## src/rtl/sif_pkg.sv

```systemverilog
// sif_pkg - shared defaults for the sif_mult feeder slice.
// Holds the default operand width, the result FIFO depth (which is also the
// credit limit) and the maximum multiplier latency. It also provides a helper
// that sizes counters able to hold values 0..max inclusive.
package sif_pkg;

    localparam int SIF_WIDTH      = 32;
    localparam int SIF_FIFO_DEPTH = 16;
    localparam int SIF_MULT_LAT   = 8;

    // Bits needed to hold every value from 0 up to max_value inclusive.
    function automatic int count_width(input int max_value);
        return (max_value < 1) ? 1 : $clog2(max_value + 1);
    endfunction

    localparam int SIF_CNT_W = count_width(SIF_FIFO_DEPTH);

endpackage

```

## src/rtl/sif_mult_feeder_if.sv

```systemverilog
// sif_mult_feeder_if - operand, issue and product streams of the feeder.
//   A_*      : operand A valid/ready stream (from operand fetch)
//   B_*      : operand B valid/ready stream (from operand fetch)
//   M_A/M_B_*: paired issue toward the multiplier (no ready path)
//   M_P_*    : product returning from the multiplier (no ready path)
//   P_*      : product valid/ready stream toward the accumulate stage
// master is the feeder side; slave is the surrounding environment.
interface sif_mult_feeder_if import sif_pkg::*; #(
    parameter int WIDTH = SIF_WIDTH
);

    logic             A_vld;
    logic [WIDTH-1:0] A_dat;
    logic             A_rdy;
    logic             B_vld;
    logic [WIDTH-1:0] B_dat;
    logic             B_rdy;
    logic             M_A_vld;
    logic [WIDTH-1:0] M_A_dat;
    logic             M_B_vld;
    logic [WIDTH-1:0] M_B_dat;
    logic             M_P_vld;
    logic [WIDTH-1:0] M_P_dat;
    logic             P_vld;
    logic [WIDTH-1:0] P_dat;
    logic             P_rdy;

    modport master (
        input  A_vld, A_dat, B_vld, B_dat, M_P_vld, M_P_dat, P_rdy,
        output A_rdy, B_rdy, M_A_vld, M_A_dat, M_B_vld, M_B_dat, P_vld, P_dat
    );

    modport slave (
        output A_vld, A_dat, B_vld, B_dat, M_P_vld, M_P_dat, P_rdy,
        input  A_rdy, B_rdy, M_A_vld, M_A_dat, M_B_vld, M_B_dat, P_vld, P_dat
    );

endinterface

```

## src/rtl/sif_fifo.sv

```systemverilog
// sif_fifo - synchronous FIFO with registered storage and no write bypass.
//   clk, rst  : clock, synchronous active-high reset (empties the FIFO)
//   push      : write push_dat (ignored when full unless popping too)
//   pop       : advance the read pointer (ignored when empty)
//   rd_dat    : head entry, driven from the storage registers
//   full/empty: occupancy flags; count: occupancy 0..DEPTH
// DEPTH must be a power of two so the pointers wrap naturally.
module sif_fifo import sif_pkg::*; #(
    parameter int WIDTH = SIF_WIDTH,
    parameter int DEPTH = SIF_FIFO_DEPTH
) (
    input  logic                          clk,
    input  logic                          rst,
    input  logic                          push,
    input  logic [WIDTH-1:0]              push_dat,
    input  logic                          pop,
    output logic [WIDTH-1:0]              rd_dat,
    output logic                          full,
    output logic                          empty,
    output logic [count_width(DEPTH)-1:0] count
);

    localparam int PTR_W = $clog2(DEPTH);
    localparam int CNT_W = count_width(DEPTH);

    logic [WIDTH-1:0] mem [DEPTH];
    logic [PTR_W-1:0] wr_ptr;
    logic [PTR_W-1:0] rd_ptr;
    logic             do_push;
    logic             do_pop;

    assign empty   = (count == '0);
    assign full    = (count == CNT_W'(DEPTH));
    assign do_pop  = pop && !empty;
    // A push into a full FIFO is only taken when the head leaves in the same cycle.
    assign do_push = push && (!full || do_pop);
    assign rd_dat  = mem[rd_ptr];

    always_ff @(posedge clk) begin
        if (rst) begin
            mem    <= '{default: '0};
            wr_ptr <= '0;
            rd_ptr <= '0;
            count  <= '0;
        end else begin
            if (do_push) begin
                mem[wr_ptr] <= push_dat;
                wr_ptr      <= wr_ptr + PTR_W'(1);
            end
            if (do_pop) begin
                rd_ptr <= rd_ptr + PTR_W'(1);
            end
            case ({do_push, do_pop})
                2'b10:   count <= count + CNT_W'(1);
                2'b01:   count <= count - CNT_W'(1);
                default: count <= count;
            endcase
        end
    end

endmodule

```

## src/rtl/sif_mult_feeder.sv

```systemverilog
// sif_mult_feeder - joins A/B operand streams into paired multiplier issues,
// limits issues with a credit counter and buffers products in a result FIFO
// so they can be re-presented as a valid/ready stream.
//   clk, rst : clock, synchronous active-high reset
//   bus      : sif_mult_feeder_if.master (operand, issue, product streams)
//   busy     : products outstanding or post-reset drain window running
//   err      : sticky protocol error (dropped product), cleared by rst
module sif_mult_feeder import sif_pkg::*; #(
    parameter int WIDTH      = SIF_WIDTH,
    parameter int FIFO_DEPTH = SIF_FIFO_DEPTH,
    parameter int MULT_LAT   = SIF_MULT_LAT
) (
    input  logic                 clk,
    input  logic                 rst,
    sif_mult_feeder_if.master    bus,
    output logic                 busy,
    output logic                 err
);

    localparam int CNT_W = count_width(FIFO_DEPTH);
    localparam int DRN_W = count_width(MULT_LAT);

    logic [CNT_W-1:0] outstanding;
    logic [CNT_W-1:0] fifo_count;
    logic [CNT_W-1:0] in_flight;
    logic [DRN_W-1:0] drain_cnt;
    logic             draining;
    logic             credit_ok;
    logic             fire;
    logic             pop;
    logic             fifo_full;
    logic             fifo_empty;
    logic             orphan;
    logic             overflow;
    logic             push;

    assign draining  = (drain_cnt != '0);
    assign credit_ok = !rst && !draining && (outstanding < CNT_W'(FIFO_DEPTH));

    // Each ready depends on the other side's valid, so one operand is never
    // taken without its partner.
    assign bus.A_rdy = bus.B_vld & credit_ok;
    assign bus.B_rdy = bus.A_vld & credit_ok;
    assign fire      = bus.A_vld & bus.B_vld & credit_ok;

    assign bus.P_vld = !fifo_empty;
    assign pop       = bus.P_vld & bus.P_rdy;

    // Products still inside the multiplier; a product arriving when this is
    // zero has no matching issue. Products from before a reset are discarded
    // while draining.
    assign in_flight = outstanding - fifo_count;
    assign orphan    = bus.M_P_vld && !draining && (in_flight == '0);
    assign overflow  = bus.M_P_vld && !draining && fifo_full && !pop;
    assign push      = bus.M_P_vld && !draining && !orphan && !overflow;

    assign busy = (outstanding != '0) || draining;

    // Issue register: vld follows fire, data holds between issues.
    always_ff @(posedge clk) begin
        if (rst) begin
            bus.M_A_vld <= 1'b0;
            bus.M_B_vld <= 1'b0;
            bus.M_A_dat <= '0;
            bus.M_B_dat <= '0;
        end else begin
            bus.M_A_vld <= fire;
            bus.M_B_vld <= fire;
            if (fire) begin
                bus.M_A_dat <= bus.A_dat;
                bus.M_B_dat <= bus.B_dat;
            end
        end
    end

    // Credits: one per issue, returned when the product leaves downstream.
    always_ff @(posedge clk) begin
        if (rst) begin
            outstanding <= '0;
        end else begin
            case ({fire, pop})
                2'b10:   outstanding <= outstanding + CNT_W'(1);
                2'b01:   outstanding <= outstanding - CNT_W'(1);
                default: outstanding <= outstanding;
            endcase
        end
    end

    // Drain window after reset swallows products of pre-reset issues.
    always_ff @(posedge clk) begin
        if (rst) begin
            drain_cnt <= DRN_W'(MULT_LAT);
        end else if (draining) begin
            drain_cnt <= drain_cnt - DRN_W'(1);
        end
    end

    always_ff @(posedge clk) begin
        if (rst) begin
            err <= 1'b0;
        end else if (orphan || overflow) begin
            err <= 1'b1;
        end
    end

    sif_fifo #(
        .WIDTH (WIDTH),
        .DEPTH (FIFO_DEPTH)
    ) u_fifo (
        .clk      (clk),
        .rst      (rst),
        .push     (push),
        .push_dat (bus.M_P_dat),
        .pop      (pop),
        .rd_dat   (bus.P_dat),
        .full     (fifo_full),
        .empty    (fifo_empty),
        .count    (fifo_count)
    );

endmodule
```

## src/flat_wrapper.sv

```systemverilog
// flat-port wrapper written by rule: the top's interface ports become plain ports
module sif_mult_feeder_flat import sif_pkg::*;
#(
    parameter int WIDTH      = SIF_WIDTH,
    parameter int FIFO_DEPTH = SIF_FIFO_DEPTH,
    parameter int MULT_LAT   = SIF_MULT_LAT
)
  (clk, rst, busy, err, bus_A_vld, bus_A_dat, bus_B_vld, bus_B_dat, bus_M_P_vld, bus_M_P_dat, bus_P_rdy, bus_A_rdy, bus_B_rdy, bus_M_A_vld, bus_M_A_dat, bus_M_B_vld, bus_M_B_dat, bus_P_vld, bus_P_dat);
  sif_mult_feeder_if #(.WIDTH(WIDTH)) bus_i ();
  input  logic clk;
  input  logic rst;
  output logic busy;
  output logic err;
  input wire logic [$bits(bus_i.A_vld)-1:0] bus_A_vld;
  input wire logic [$bits(bus_i.A_dat)-1:0] bus_A_dat;
  input wire logic [$bits(bus_i.B_vld)-1:0] bus_B_vld;
  input wire logic [$bits(bus_i.B_dat)-1:0] bus_B_dat;
  input wire logic [$bits(bus_i.M_P_vld)-1:0] bus_M_P_vld;
  input wire logic [$bits(bus_i.M_P_dat)-1:0] bus_M_P_dat;
  input wire logic [$bits(bus_i.P_rdy)-1:0] bus_P_rdy;
  output wire logic [$bits(bus_i.A_rdy)-1:0] bus_A_rdy;
  output wire logic [$bits(bus_i.B_rdy)-1:0] bus_B_rdy;
  output wire logic [$bits(bus_i.M_A_vld)-1:0] bus_M_A_vld;
  output wire logic [$bits(bus_i.M_A_dat)-1:0] bus_M_A_dat;
  output wire logic [$bits(bus_i.M_B_vld)-1:0] bus_M_B_vld;
  output wire logic [$bits(bus_i.M_B_dat)-1:0] bus_M_B_dat;
  output wire logic [$bits(bus_i.P_vld)-1:0] bus_P_vld;
  output wire logic [$bits(bus_i.P_dat)-1:0] bus_P_dat;
  assign bus_i.A_vld = bus_A_vld;
  assign bus_i.A_dat = bus_A_dat;
  assign bus_i.B_vld = bus_B_vld;
  assign bus_i.B_dat = bus_B_dat;
  assign bus_i.M_P_vld = bus_M_P_vld;
  assign bus_i.M_P_dat = bus_M_P_dat;
  assign bus_i.P_rdy = bus_P_rdy;
  assign bus_A_rdy = bus_i.A_rdy;
  assign bus_B_rdy = bus_i.B_rdy;
  assign bus_M_A_vld = bus_i.M_A_vld;
  assign bus_M_A_dat = bus_i.M_A_dat;
  assign bus_M_B_vld = bus_i.M_B_vld;
  assign bus_M_B_dat = bus_i.M_B_dat;
  assign bus_P_vld = bus_i.P_vld;
  assign bus_P_dat = bus_i.P_dat;
  sif_mult_feeder #(.WIDTH(WIDTH), .FIFO_DEPTH(FIFO_DEPTH), .MULT_LAT(MULT_LAT)) u_core (.clk(clk), .rst(rst), .bus(bus_i), .busy(busy), .err(err));
endmodule
```

## config.mk

```make
export PLATFORM = ihp-sg13g2
export DESIGN_NAME = sif_mult_feeder_flat
export DESIGN_NICKNAME = d
export VERILOG_FILES = /design/src/rtl/sif_pkg.sv /design/src/rtl/sif_mult_feeder_if.sv /design/src/rtl/sif_fifo.sv /design/src/rtl/sif_mult_feeder.sv /design/src/flat_wrapper.sv
export SDC_FILE = /design/constraint.sdc
export NUM_CORES = 1
export LEC_CHECK = 0
export BUFFER_PORTS_ARGS = -buffer_cell sg13g2_buf_2
export CAP_MARGIN = 5
export CORE_UTILIZATION = 60
export CTS_CLUSTER_DIAMETER = 150
export CTS_CLUSTER_SIZE = 8
export DETAILED_ROUTE_END_ITERATION = 8
export PLACE_DENSITY_LB_ADDON = 0.12
export SLEW_MARGIN = 20
export SYNTH_ARGS = -nofsm -noshare
export SYNTH_HDL_FRONTEND = slang
export SYNTH_SLANG_ARGS = --single-unit
```

## constraint.sdc

```tcl
create_clock -name clk -period 4.03 [get_ports clk]
set_input_delay 0.6045 -clock clk [delete_from_list [all_inputs] [get_ports clk]]
set_output_delay 0.6045 -clock clk [all_outputs]
set_load 0.005 [all_outputs]
```

======== After elaboration in Yosys (flattened, before gate mapping) ========
Index checks and enable logic that the tools add are counted.
cells by class
  add/subtract/negate cells ............... 8
  $lt $le $gt $ge ......................... 4
  equality and inequality tests ........... 5
  muxes and demuxes ....................... 8
  bitwise gates (word level) .............. 7
  reduce and logical (&&, ||, !) cells .... 27
operators with widths
  kind                   number
  $bwmux W512            1
  $bmux W32 S4           1
  $demux W32 S4          1
  $mux W32               3
  $pmux W5 S2            2
  $logic_and A1 B1 Y1    11
  $add A5 B1 Y5 const B  2
  $ge A5 B5 Y1 const B   2
  $logic_not A5 Y1       2
  $not A4 Y5             2
  $sub A5 B1 Y5 const B  2
  $add A4 B1 Y4 const B  2
  $logic_not A1 Y1       7
  $and A1 B1 Y1          5
  $eq A5 B5 Y1 const B   1
  $lt A5 B1 Y1 const B   1
  $lt A5 B5 Y1 const B   1
  $reduce_bool A5 Y1     1
  $sub A5 B5 Y5          1
  $eq A2 B1 Y1 const B   2
  $eq A2 B2 Y1 const B   2
  $reduce_bool A2 Y1     2
  $reduce_bool A4 Y1     1
  $sub A4 B1 Y4 const B  1
  $logic_or A1 B1 Y1     3
storage, ports and cells
  flip-flop bits (word level) ............. 600
  bits of input ports ..................... 102
  word-level logic and storage cells ...... 84

======== Longest topological paths before layout ========
Gate-level depths: netlist of the first run.
  depth in word-level cells ............... 10
  depth in mapped cells ................... 10
  gate-level depth less buffers ........... 6

======== Cells and area by module ========
From an unflattened synthesis of the first run, not the netlist that was laid out.
second synthesis, totals
  cell total of the unflattened synthesis .. 3,084
  area total of the unflattened synthesis .. 56,580.1 µm²
by module, submodules not included
  module           times used  cells each  area each (µm²)  seq. area each (µm²)
  sif_fifo         1           2,724       49,600.1         25,719.1
  sif_mult_feeder  1           360         6,980.0          3,674.2

======== Worst setup path before layout of the first run ========
OpenSTA, ideal clock, no wires.
  path type ............................... flip-flop to output port
  start ................................... register u_core.u_fifo.rd_ptr[0]
  end ..................................... output bus_P_dat[10]
  data arrival time ....................... 1.165 ns
  data required time ...................... 3.425 ns
  setup slack ............................. 2.260 ns
  cell stages (with the launch flop) ...... 6
  buffers on the path ..................... 3
  path through ............................ dfrbpq_1 -> buf_1 -> buf_2 -> buf_2 -> mux4_1 -> mux4_1
between the ends
  word-level cells in the longest chain between the ends .. 4
RTL lines
  element                                      line                RTL
  start: declaration                           sif_fifo.sv:28      logic [PTR_W-1:0] rd_ptr;
  start signal: assignment                     sif_fifo.sv:51      rd_ptr <= rd_ptr + PTR_W'(1);
  $not A4 Y5 (implied by the code)             sif_fifo.sv:37      assign rd_dat = mem[rd_ptr];
  $bmux W32 S4                                 sif_fifo.sv:37
  $mux W32 (implied by the code) (2 in a row)  sif_fifo.sv:37
  end: declaration                             flat_wrapper.sv:28  output wire logic [$bits(bus_i.P_dat)-1:0] bus_P_dat;
No other way between the ends. The select of a mux whose other input is x is not followed.

======== Worst setup path after layout of the first run ========
  start ................................... register u_core.u_fifo.rd_ptr[0]
  end ..................................... output bus_P_dat[31]
The elaborated chain is that of the path after synthesis.

==> run_results.csv, run 1 <==
group,metric,value,unit
status,status,"complete, but fails checks",
status,violations,"max-fanout violations",
setup_path,crit_family,"buffers and inverters",
setup_path,crit_buf_inv,4,
die,fp.dieH,341,µm
route,wirelength,106,mm
finish,layout-drive-gt1-share,9.34,%
die,core-area,92500,µm²
die,nWellTaps,0,
finish,multi_input_area,23500,µm²
route,wl_metal4,2.21,mm
route,dr.pass1.iters,5,
power_and_ir_drop,p_per_area,225,nW/µm²
timing,hold_violations,0,
yosys,ys_seq_area_share,52.2,%
setup_path,worst_ep_arrival_time,2.26,ns
timing,fin_crit_sh,71.1,%
yosys,yosys_register_bits,600,
clock_network,insertion_delay,0.35,ns
yosys,ys_warn_count,1,
route,num_vias,20300,
finish,fillers,3867,
timing,fmax,0.349,GHz
placement,io_buffers,204,
clock_network,clockBufferDepth,3,
setup_path,reg2reg_to,"u_core.u_fifo.mem[273]",
route,ant_nets,0,
timing,worstMarginPinSlew,0.669,ns
die,die_area,117000,µm²
global_route,antenna_found_initial,0,
yosys,yosysTopAreaCellShare,52.2,%
yosys,synth_cell_types,34,
setup_path,max_stage_delay,0.40,ns
die,initial_core_util,60.9,%
die,pin_count,205,
global_route,grt_max_degree,17,
setup_path,reg2reg_depth,8,
clock_network,postCtsHoldBufs,0,
clock_network,numCtsBuffers,92,
clock_network,htree_levels,4,
placement,hpwlAfterDp,78.7,mm
clock_network,clock-root-buffer,"buf_16",
timing,drv_slew,0,
die,fp.dieW,341,µm
yosys,synth.area.top_cells,"dfrbpq_1, mux2_1, mux4_1",
die,rows,80,
finish,area_delta_synth_final,17.1,%
placement,gp_congestion,0.496,
placement,placed_cells,3349,
route,dr_wl_metal3,47.3,mm
setup_path,path_max_fanout,8,
setup_path,cp-start-kind,"flip-flop",
global_route,gr-total-overflow,0,
clock_network,cts_sinks,600,
worst_hold_path,min_from,"u_core.err",
finish,final_cells,3446,
placement,post_dp_cell_area,61600,µm²
finish,fin_area,66000,µm²
route,route.detailed.drc,0,
setup_path,critPathSlowestCell,"buf_1",
setup_path,rrSetupSlack,1.40,ns
power_and_ir_drop,totalPowerFinal,14.8,mW
worst_hold_path,hold_depth,2,
yosys,syn_inst,2505,
timing,timing.setup.tns,0,ns
timing,fin_crit,2.86,ns
power_and_ir_drop,p_leak,2100,nW
route,wl_per_cell,30.7,µm
timing,setup-violations-final,0,
clock_network,cts_setup_buffers,0,
worst_hold_path,min_path_type,"flip-flop to flip-flop",
timing,skew,0.0186,ns
setup_path,crit_top_cell,"buf_2",
route,drt_iter0_markers,942,
clock_network,clk_pin_slew,0.02,ns
setup_path,crit_path_end_kind,"output port",
power_and_ir_drop,vdd_drop_max,3.71,mV
yosys,yosys.area.top_type,"dfrbpq_1",
timing,fanout_violations,1,
finish,regArea,29400,µm²
setup_path,worstPathRequired,3.43,ns
route,vias_per_cell,5.89,
setup_path,setup.worst_path.class,"flip-flop to output port",
global_route,grt_usage,11.7,%
timing,rsz0062_at_grt,"false",
clock_network,cts_tree,"done",
yosys,synthesis.area,56400,µm²
route,routedLengthmetal2,56.1,mm
global_route,grt_first_pass_wirelength,161,mm
clock_network,post_cts_resized,0,
global_route,first_global_vias,21800,
setup_path,r2r_start,"u_core.u_fifo.count[2]",
setup_path,crit_chain,"buf_2 > buf_2 > buf_1 > mux4_1 > mux2_1 > nand2_1 > o21ai_1 > buf_2",
finish,final_nets,3545,
finish,num_antenna_cells,0,
worst_hold_path,hold_end,"u_core.err",
finish,final_util,71.4,%
yosys,syn_avg_cell_area,22.5,µm²
timing,slew_headroom,73.3,%
job,maxCapViolations,0,
[worst reg2reg max path: cells and delay by family, from the launching register on]
| family | cells | stage delay, ns |
|---|---|---|
| DFF | 1 | 0.29 |
| xor gates and xnor gates | 1 | 0.16 |
| AOI/OAI and AO/OA | 1 | 0.49 |
| muxes | 1 | 0.20 |
| buffers and inverters | 3 | 0.75 |
| and+or+nand+nor | 2 | 0.63 |
[through the flow]
stage	hold slack, ns	setup slack, ns
after CTS	0.293	1.04
after global placement	0.282	1.14
after floorplan	0.277	2.26
after global routing	0.313	0.923
after detailed placement	0.284	1.15
final	0.289	1.17
[cell usage in the layout, fill, tap and decap left out]
cell type / n
nand3_1: 23
nor4_2: 2
a221oi_1: 1
nor2b_1: 565
mux2_1: 535
a21o_1: 6
buf_1: 309
tiehi: 600
nand4_1: 9
nand3b_1: 3
buf_2: 219
and3_2: 1
and2_1: 3
mux4_1: 144
xor2_1: 8
nor2_1: 23
and3_1: 4
buf_4: 1
buf_16: 97
nand2_1: 151
nor3_1: 6
o21ai_1: 19
dfrbpq_1: 600
xnor2_1: 6
or3_1: 1
inv_1: 8
nand2_2: 1
or2_1: 1
nor4_1: 2
inv_4: 1
a21oi_1: 92
nand2b_1: 3
or4_1: 2
[worst max path at each step]
stage,from,to,slack [ns],cells after the start
6_report,u_core.u_fifo.rd_ptr[0],bus_P_dat[31],1.17,8
2_1_floorplan,u_core.u_fifo.rd_ptr[0],bus_P_dat[10],2.26,5
3_3_place_gp,bus_P_rdy,u_core.u_fifo.mem[276],1.14,8
5_1_grt,u_core.u_fifo.rd_ptr[0],bus_P_dat[31],0.92,8
3_5_place_dp,bus_P_rdy,u_core.u_fifo.mem[273],1.15,8
4_1_cts,u_core.u_fifo.rd_ptr[0],bus_P_dat[31],1.04,8
[routing by layer]
metal	share of wire, %	track usage (%)
Metal5	0.034	0
Metal4	2.1	0.398
Metal3	45	18.9
Metal2	53	28.6
[cells by family (layout without fill, tap and decap cells)]
logic type | count (synthesis) | in the layout | synth area share [%]
compound gates | 118 | 118 | 1.95
xor+xnor | 14 | 14 | 0.361
other cells | 1 | 600 | 0.0129
mux | 679 | 679 | 27.0
simple gates | 800 | 800 | 12.5
flops | 600 | 600 | 52.2
buf+inv | 293 | 635 | 6.08
[sequential cells by signal (all words and copies together) (netlist names)]
signal / cells
u_core.bus.M_A_dat: 32
u_core.u_fifo.rd_ptr: 4
u_core.outstanding: 5
u_core.u_fifo.mem: 512
u_core.drain_cnt: 4
u_core.bus.M_B_dat: 32
u_core.u_fifo.wr_ptr: 4
u_core.u_fifo.count: 5
u_core.err: 1
u_core.bus.M_A_vld: 1
[report_power, final]
| part | switching [mW] | internal, mW |
|---|---|---|
| combinational | 0.538 | 0.792 |
| sequential | 0.0515 | 8.18 |
| clock | 1.78 | 3.49 |
| total | 2.37 | 12.5 |
[synthesized netlist by cell type (all sizes together)]
cell    number
a21o         6
nor3         6
nand2      152
tiehi        1
o21ai       19
nand2b       3
nor2        23
and2         3
nand3       23
inv          9
xnor2        6
or4          2
mux2       535
nand3b       3
a21oi       92
a221oi       1
or3          1
mux4       144
dfrbpq     600
nand4        9
or2          1
nor2b      565
buf        284
and3         5
xor2         8
nor4         4
[layout make-up]
type,count,area share [%]
clock buffers,97,6.67
inverters,9,0.0825
multi-input cells,1611,35.7
flip-flops and latches,600,44.6
tie cells,600,6.60
repair buffers,529,6.43
No activity file was read; power rests on OpenSTA's default activity.
==> run 2, diff against run 1 <==
clock period = 2.9 ns   (was 4.03 ns; I/O delays follow)
==> run 2 against run 1 <==
Total power increased by 39%; via count about the same; global-route usage up 0.065 points; highest routed layer unchanged; the run still ends with max-fanout violations unresolved; first-iteration DRC count grew 24%.
==> run_results.csv, run 2 (synthesis gave the netlist of run 1 again) <==
group,metric,value,unit
route,wirelength,106,mm
finish,largest_reg_flops,512,
timing,skew,0.0213,ns
placement,post_dp_cell_area,61900,µm²
power_and_ir_drop,netSwitchingFraction,16.0,%
setup_path,worstPathRequired,3.12,ns
clock_network,htree_levels,4,
route,ant_nets,0,
clock_network,postCtsHoldBufs,0,
route,route.detailed.drc,0,
global_route,grt_first_pass_wirelength,162,mm
die,fp.dieH,341,µm
finish,most-common-layout-cells,"dfrbpq_1, tiehi, nor2b_1",
clock_network,numCtsBuffers,92,
finish,final_nets,3569,
timing,rsz0062_at_grt,"false",
route,dr.pass1.iters,5,
die,core-area,92500,µm²
global_route,antenna_found_initial,1,
placement,io_buffers,204,
setup_path,path_max_fanout,8,
clock_network,cts_sinks,600,
timing,setup-violations-final,0,
global_route,first_global_vias,21800,
power_and_ir_drop,p_sw,3.31,mW
timing,holdWs,0.257,ns
finish,layout-drive-gt1-share,10.6,%
finish,area_delta_synth_final,17.7,%
clock_network,clockBufferDepth,3,
power_and_ir_drop,clkPwrFrac,35.6,%
clock_network,cts_setup_buffers,0,
route,vias_per_cell,5.84,
timing,fin_crit,2.55,ns
power_and_ir_drop,vdd_drop_max,6.36,mV
timing,worstMarginPinSlew,0.657,ns
route,drt_iter0_markers,1164,
setup_path,max_stage_delay,0.57,ns
status,violations,"max-fanout violations",
setup_path,cp-start-kind,"flip-flop",
power_and_ir_drop,internal_power,17.3,mW
timing,drv_slew,0,
route,wl_per_cell,30.5,µm
global_route,grt_usage,11.8,%
job,maxCapViolations,0,
setup_path,setup.worst_path.class,"flip-flop to flip-flop",
finish,reg_top3,"u_core.u_fifo.mem: 512 flops, u_core.bus.M_A_dat: 32 flops, u_core.bus.M_B_dat: 32 flops",
die,nWellTaps,0,
setup_path,crit_path_end_kind,"flip-flop",
power_and_ir_drop,p_seq_share,55.4,%
die,die_area,117000,µm²
power_and_ir_drop,p_leak,2090,nW
placement,hpwlAfterDp,78.5,mm
die,fp.dieW,341,µm
power_and_ir_drop,pwr-share-comb,9.1,%
timing,hold_violations,0,
setup_path,critPathSlowestCell,"nand3_1",
finish,final_util,71.7,%
clock_network,clock-root-buffer,"buf_16",
global_route,gr-total-overflow,0,
finish,final_cells,3470,
timing,slew_headroom,73.8,%
route,num_vias,20300,
power_and_ir_drop,p_per_area,311,nW/µm²
timing,fanout_violations,1,
finish,fin_area,66300,µm²
finish,regMostFlops,"u_core.u_fifo.mem",
die,initial_core_util,60.9,%
setup_path,worst_ep_arrival_time,2.77,ns
placement,placed_cells,3373,
clock_network,post_cts_resized,0,
clock_network,insertion_delay,0.35,ns
setup_path,crit_chain,"xor2_1 > nor3_1 > a221oi_1 > buf_2 > buf_1 > buf_1 > nand3_1 > buf_2 > mux2_1",
finish,fillers,3842,
timing,timing.setup.tns,0,ns
die,rows,80,
clock_network,clk_pin_slew,0.03,ns
status,status,"complete, but fails checks",
global_route,grt_max_degree,17,
timing,fmax,0.392,GHz
timing,fin_crit_sh,87.9,%
clock_network,cts_tree,"done",
finish,num_antenna_cells,0,
worst_hold_path,min_path_type,"input pin to flip-flop",
placement,gp_congestion,0.491,
die,pin_count,205,
-- run 2: cell types whose count changed in the layout (fill, tap and decap cells not counted) --
cell and change:
buf_8 +2, buf_4 +11, buf_2 +32, buf_1 -21
-- run 2: area by class of cell --
type                    instances  area [µm²]  area share, %
clock buffers                  97        4400           6.63
inverters                       9        54.4         0.0821
multi-input cells            1611       23500           35.5
flip-flops and latches        600       29400           44.3
tie cells                     600        4350           6.57
repair buffers                553        4590           6.92
-- run 2: worst max-delay path, delay by kind of cell, from the launching register on --
| family | cells | cell delay, ns |
|---|---|---|
| DFF | 1 | 0.27 |
| muxes | 1 | 0.16 |
| xor gates and xnor gates | 1 | 0.15 |
| AOI/OAI and AO/OA | 1 | 0.36 |
| buffers and inverters | 4 | 0.84 |
| and+or+nand+nor | 2 | 0.64 |
-- run 2: power groups by stage --
stage               Combinational, mW  Clock (mW)  Sequential, mW
floorplan                        1.55           0            11.5
global placement                 1.83           0            11.5
detailed placement               1.85           0            11.5
CTS                              1.86        7.38            11.4
global route                     1.98        7.67            11.4
finish                           1.87        7.34            11.4
-- run 2: final timing paths --
path | startpoint | endpoint | slack [ns] | cells after the start
setup / recovery | u_core.u_fifo.count[2] | u_core.u_fifo.mem[509] | 0.35 | 9
hold / removal | bus_B_dat[13] | u_core.bus.M_B_dat[13] | 0.26 | 3
hold reg to reg | u_core.bus.M_B_dat[25] | u_core.bus.M_B_dat[25] | 0.30 | 2
setup reg to reg | u_core.u_fifo.count[2] | u_core.u_fifo.mem[509] | 0.35 | 9
-- run 2: layer usage --
metal   share of wire (%)  wire [µm]  track usage, %  vias to the layer above
Metal1                  -          -               -                    10600
Metal2                 53      56200            29.0                     9416
Metal3                 45      47700            19.0                      294
Metal4                1.8       1950           0.224                       10
Metal5              0.026         28               0                        -
-- run 2: stage by stage --
step / worst slack [ns] / total power, mW
floorplan: 1.30 / 13.0
global placement: 0.339 / 13.4
detailed placement: 0.291 / 13.4
CTS: 0.288 / 20.7
global route: 0.123 / 21.1
finish: 0.350 / 20.7
==> run 3, diff against run 2 <==
SYNTH_HIERARCHICAL = 1   (was unset)
==> run 3 against run 2 <==
The run still ends with max-fanout violations unresolved; sequential share of layout area is 0.51 points higher; count of clock-buffer cells in the layout stayed put; wire length is 16% higher; clock power hardly changed; first-iteration DRC count is 41% higher; worst setup slack better by 0.013 ns; critical endpoint is now u_core/u_fifo/mem[12]; cell area is 1.1% lower; die area is 0.37% higher.
==> run_results.csv, run 3 <==
group,metric,value,unit
yosys,syn_avg_cell_area,18.3,µm²
route,dr_wl_metal3,50.4,mm
finish,num_antenna_cells,0,
global_route,first_global_vias,24600,
setup_path,path_max_fanout,8,
power_and_ir_drop,totalPowerFinal,19.2,mW
setup_path,crit_buf_inv,1,
finish,area_delta_synth_final,15.9,%
setup_path,crit_chain,"nor4_2 > and2_1 > nand2b_1 > and2_1 > a21oi_1 > and2_1 > nand3_1 > nor3_1 > buf_2 > nand2_1 > a21oi_1",
route,vias_per_cell,6.10,
timing,fmax,0.394,GHz
clock_network,htree_levels,4,
status,status,"complete, but fails checks",
yosys,yosysMostFrequentCell,"nand2_1",
placement,hpwlAfterDp,93.1,mm
setup_path,crit_family,"simple AND/OR/NAND/NOR gates",
finish,final_common_cell,"nand2_1",
route,wirelength,122,mm
finish,regMostFlops,"u_core/u_fifo/mem",
yosys,syn_inst,3084,
yosys,yosys_register_bits,600,
yosys,ys_seq_area_share,51.9,%
clock_network,insertion_delay,0.34,ns
setup_path,crit_path_end_kind,"flip-flop",
worst_hold_path,min_path_type,"input pin to flip-flop",
die,fp.dieW,342,µm
power_and_ir_drop,vdd_drop_max,9.26,mV
clock_network,clk_pin_slew,0.03,ns
clock_network,cts_tree,"done",
placement,io_buffers,204,
setup_path,cp-start-kind,"flip-flop",
clock_network,cts_sinks,600,
global_route,grt_first_pass_wirelength,185,mm
clock_network,clock-root-buffer,"buf_16",
global_route,grt_max_degree,17,
setup_path,max_stage_delay,0.73,ns
die,die_area,117000,µm²
finish,fillers,4201,
finish,most-common-layout-cells,"nand2_1, dfrbpq_1, tiehi",
setup_path,worstPathRequired,3.11,ns
timing,worstMarginPinSlew,0.897,ns
power_and_ir_drop,p_per_area,293,nW/µm²
timing,fanout_violations,1,
route,ant_nets,0,
clock_network,postCtsHoldBufs,0,
clock_network,post_cts_resized,0,
timing,setup-violations-final,0,
yosys,synth.area.top_cells,"dfrbpq_1, nand2_1, mux4_1",
die,initial_core_util,61.0,%
timing,fin_crit,2.54,ns
timing,timing.setup.tns,0,ns
route,route.detailed.drc,0,
yosys,yosys.area.top_type,"dfrbpq_1",
yosys,ys_top_cells_by_count,"nand2_1, dfrbpq_1, a21oi_1",
status,violations,"max-fanout violations",
yosys,synth-main-ff-cell,"dfrbpq_1",
job,maxCapViolations,0,
timing,slew_headroom,64.2,%
global_route,grt_usage,13.5,%
placement,gp_congestion,0.521,
setup_path,setup.worst_path.class,"flip-flop to flip-flop",
setup_path,worst_ep_arrival_time,2.74,ns
route,dr.pass1.iters,5,
global_route,gr-total-overflow,0,
power_and_ir_drop,p_leak,2050,nW
die,core-area,92800,µm²
power_and_ir_drop,clkPwrFrac,38.3,%
route,wl_per_cell,30.1,µm
timing,fin_crit_sh,87.5,%
timing,drv_slew,0,
setup_path,crit_top_cell,"and2_1",
timing,hold_violations,0,
clock_network,cts_setup_buffers,0,
clock_network,clockBufferDepth,3,
route,drt_iter0_markers,1640,
power_and_ir_drop,pwr-share-comb,2.8,%
route,wl_metal4,6.98,mm
die,fp.dieH,342,µm
setup_path,rrSetupSlack,0.36,ns
die,rows,80,
power_and_ir_drop,p_sw,2.91,mW
route,routedLengthmetal2,64.9,mm
power_and_ir_drop,internal_power,16.3,mW
timing,skew,0.00917,ns
global_route,antenna_found_initial,0,
yosys,yosysTopAreaCellShare,51.9,%
power_and_ir_drop,netSwitchingFraction,15.1,%
yosys,synth_cell_types,37,
finish,reg_top3,"u_core/u_fifo/mem: 512 flops, u_core/bus.M_A_dat: 32 flops, u_core/bus.M_B_dat: 32 flops",
finish,layout-drive-gt1-share,12.0,%
finish,final_nets,4158,
finish,largest_reg_flops,512,
setup_path,critPathSlowestCell,"nor3_1",
power_and_ir_drop,p_seq_share,58.9,%
yosys,ys_warn_count,5,
clock_network,numCtsBuffers,92,
die,nWellTaps,0,
route,num_vias,24800,
timing,rsz0062_at_grt,"false",
yosys,synthesis.area,56600,µm²
die,pin_count,205,
## run 3: changes by cell type in the layout (fill, tap and decap cells not counted), sizes merged, moves of 4 or more
cell,before,now
a21o,6,1
mux2,535,27
and2,3,19
nand3,23,11
buf,650,721
xor2,8,12
nand2,152,1186
nor2b,565,28
nor2,23,29
a21oi,92,603
o21ai,19,24
nand4,9,5
## run 3: layout make-up
class                      instances  area [µm²]  share of cell area (%)
inverter                           7        41.7                  0.0637
sequential                       600       29400                    44.8
clock buffer                      97        4400                    6.71
multi-input combinational       2131       22300                    34.0
timing repair buffer             624        5050                    7.71
tie                              600        4350                    6.64
## run 3: logic make-up (layout without fill, tap and decap cells)
kind of cell	Yosys count	in the layout	share of synthesized area, %
mux	170	170	10.5
simple gates	1311	1311	17.7
xor+xnor	17	17	0.436
flops	600	600	51.9
buf+inv	351	728	8.58
other cells	2	600	0.0257
compound gates	633	633	10.8
## run 3: worst paths after layout
check,from,endpoint,cells past startpoint
worst max-delay path,u_core/u_fifo/count[3],u_core/u_fifo/mem[12],11
worst min-delay path,bus_B_dat[7],u_core/bus.M_B_dat[7],3
worst max register to register,u_core/u_fifo/count[3],u_core/u_fifo/mem[12],11
worst min register to register,u_core/bus.M_B_dat[8],u_core/bus.M_B_dat[8],2
## run 3: through the flow
stage | cells | setup WS, ns | util (%) | hold WS [ns] | instance area [µm²]
after floorplan | 3682 | 1.08 | - | 0.277 | 60900
after global placement | 3962 | 0.415 | 65.9 | 0.281 | 61200
after detailed placement | 3962 | 0.382 | 65.9 | 0.287 | 61200
after CTS | 4059 | 0.357 | 70.7 | 0.207 | 65600
after global routing | 4059 | 0.189 | 70.7 | 0.202 | 65600
final | 4059 | 0.364 | 70.7 | 0.266 | 65600
## run 3: per-layer routing
layer | vias up | part of all wire (%) | track usage [%]
Metal1 | 12200 | - | -
Metal2 | 11600 | 53 | 35.0
Metal3 | 892 | 41 | 20.1
Metal4 | 4 | 5.7 | 0.407
Metal5 | - | 0.035 | 0
## run 3: worst min-delay path, delay by kind of cell
kind | cells | cell delay (ns)
AND/OR/NAND/NOR | 1 | 0.03
AO/OA/AOI/OAI | 1 | 0.04
buffers and inverters | 1 | 0.06
## run 3: power by group through the flow
stage	Sequential [mW]	Combinational, mW	Clock, mW
floorplan	11.4	0.357	0
global placement	11.4	0.504	0
detailed placement	11.4	0.512	0
CTS	11.3	0.515	7.37
global route	11.3	0.593	7.69
finish	11.3	0.533	7.36
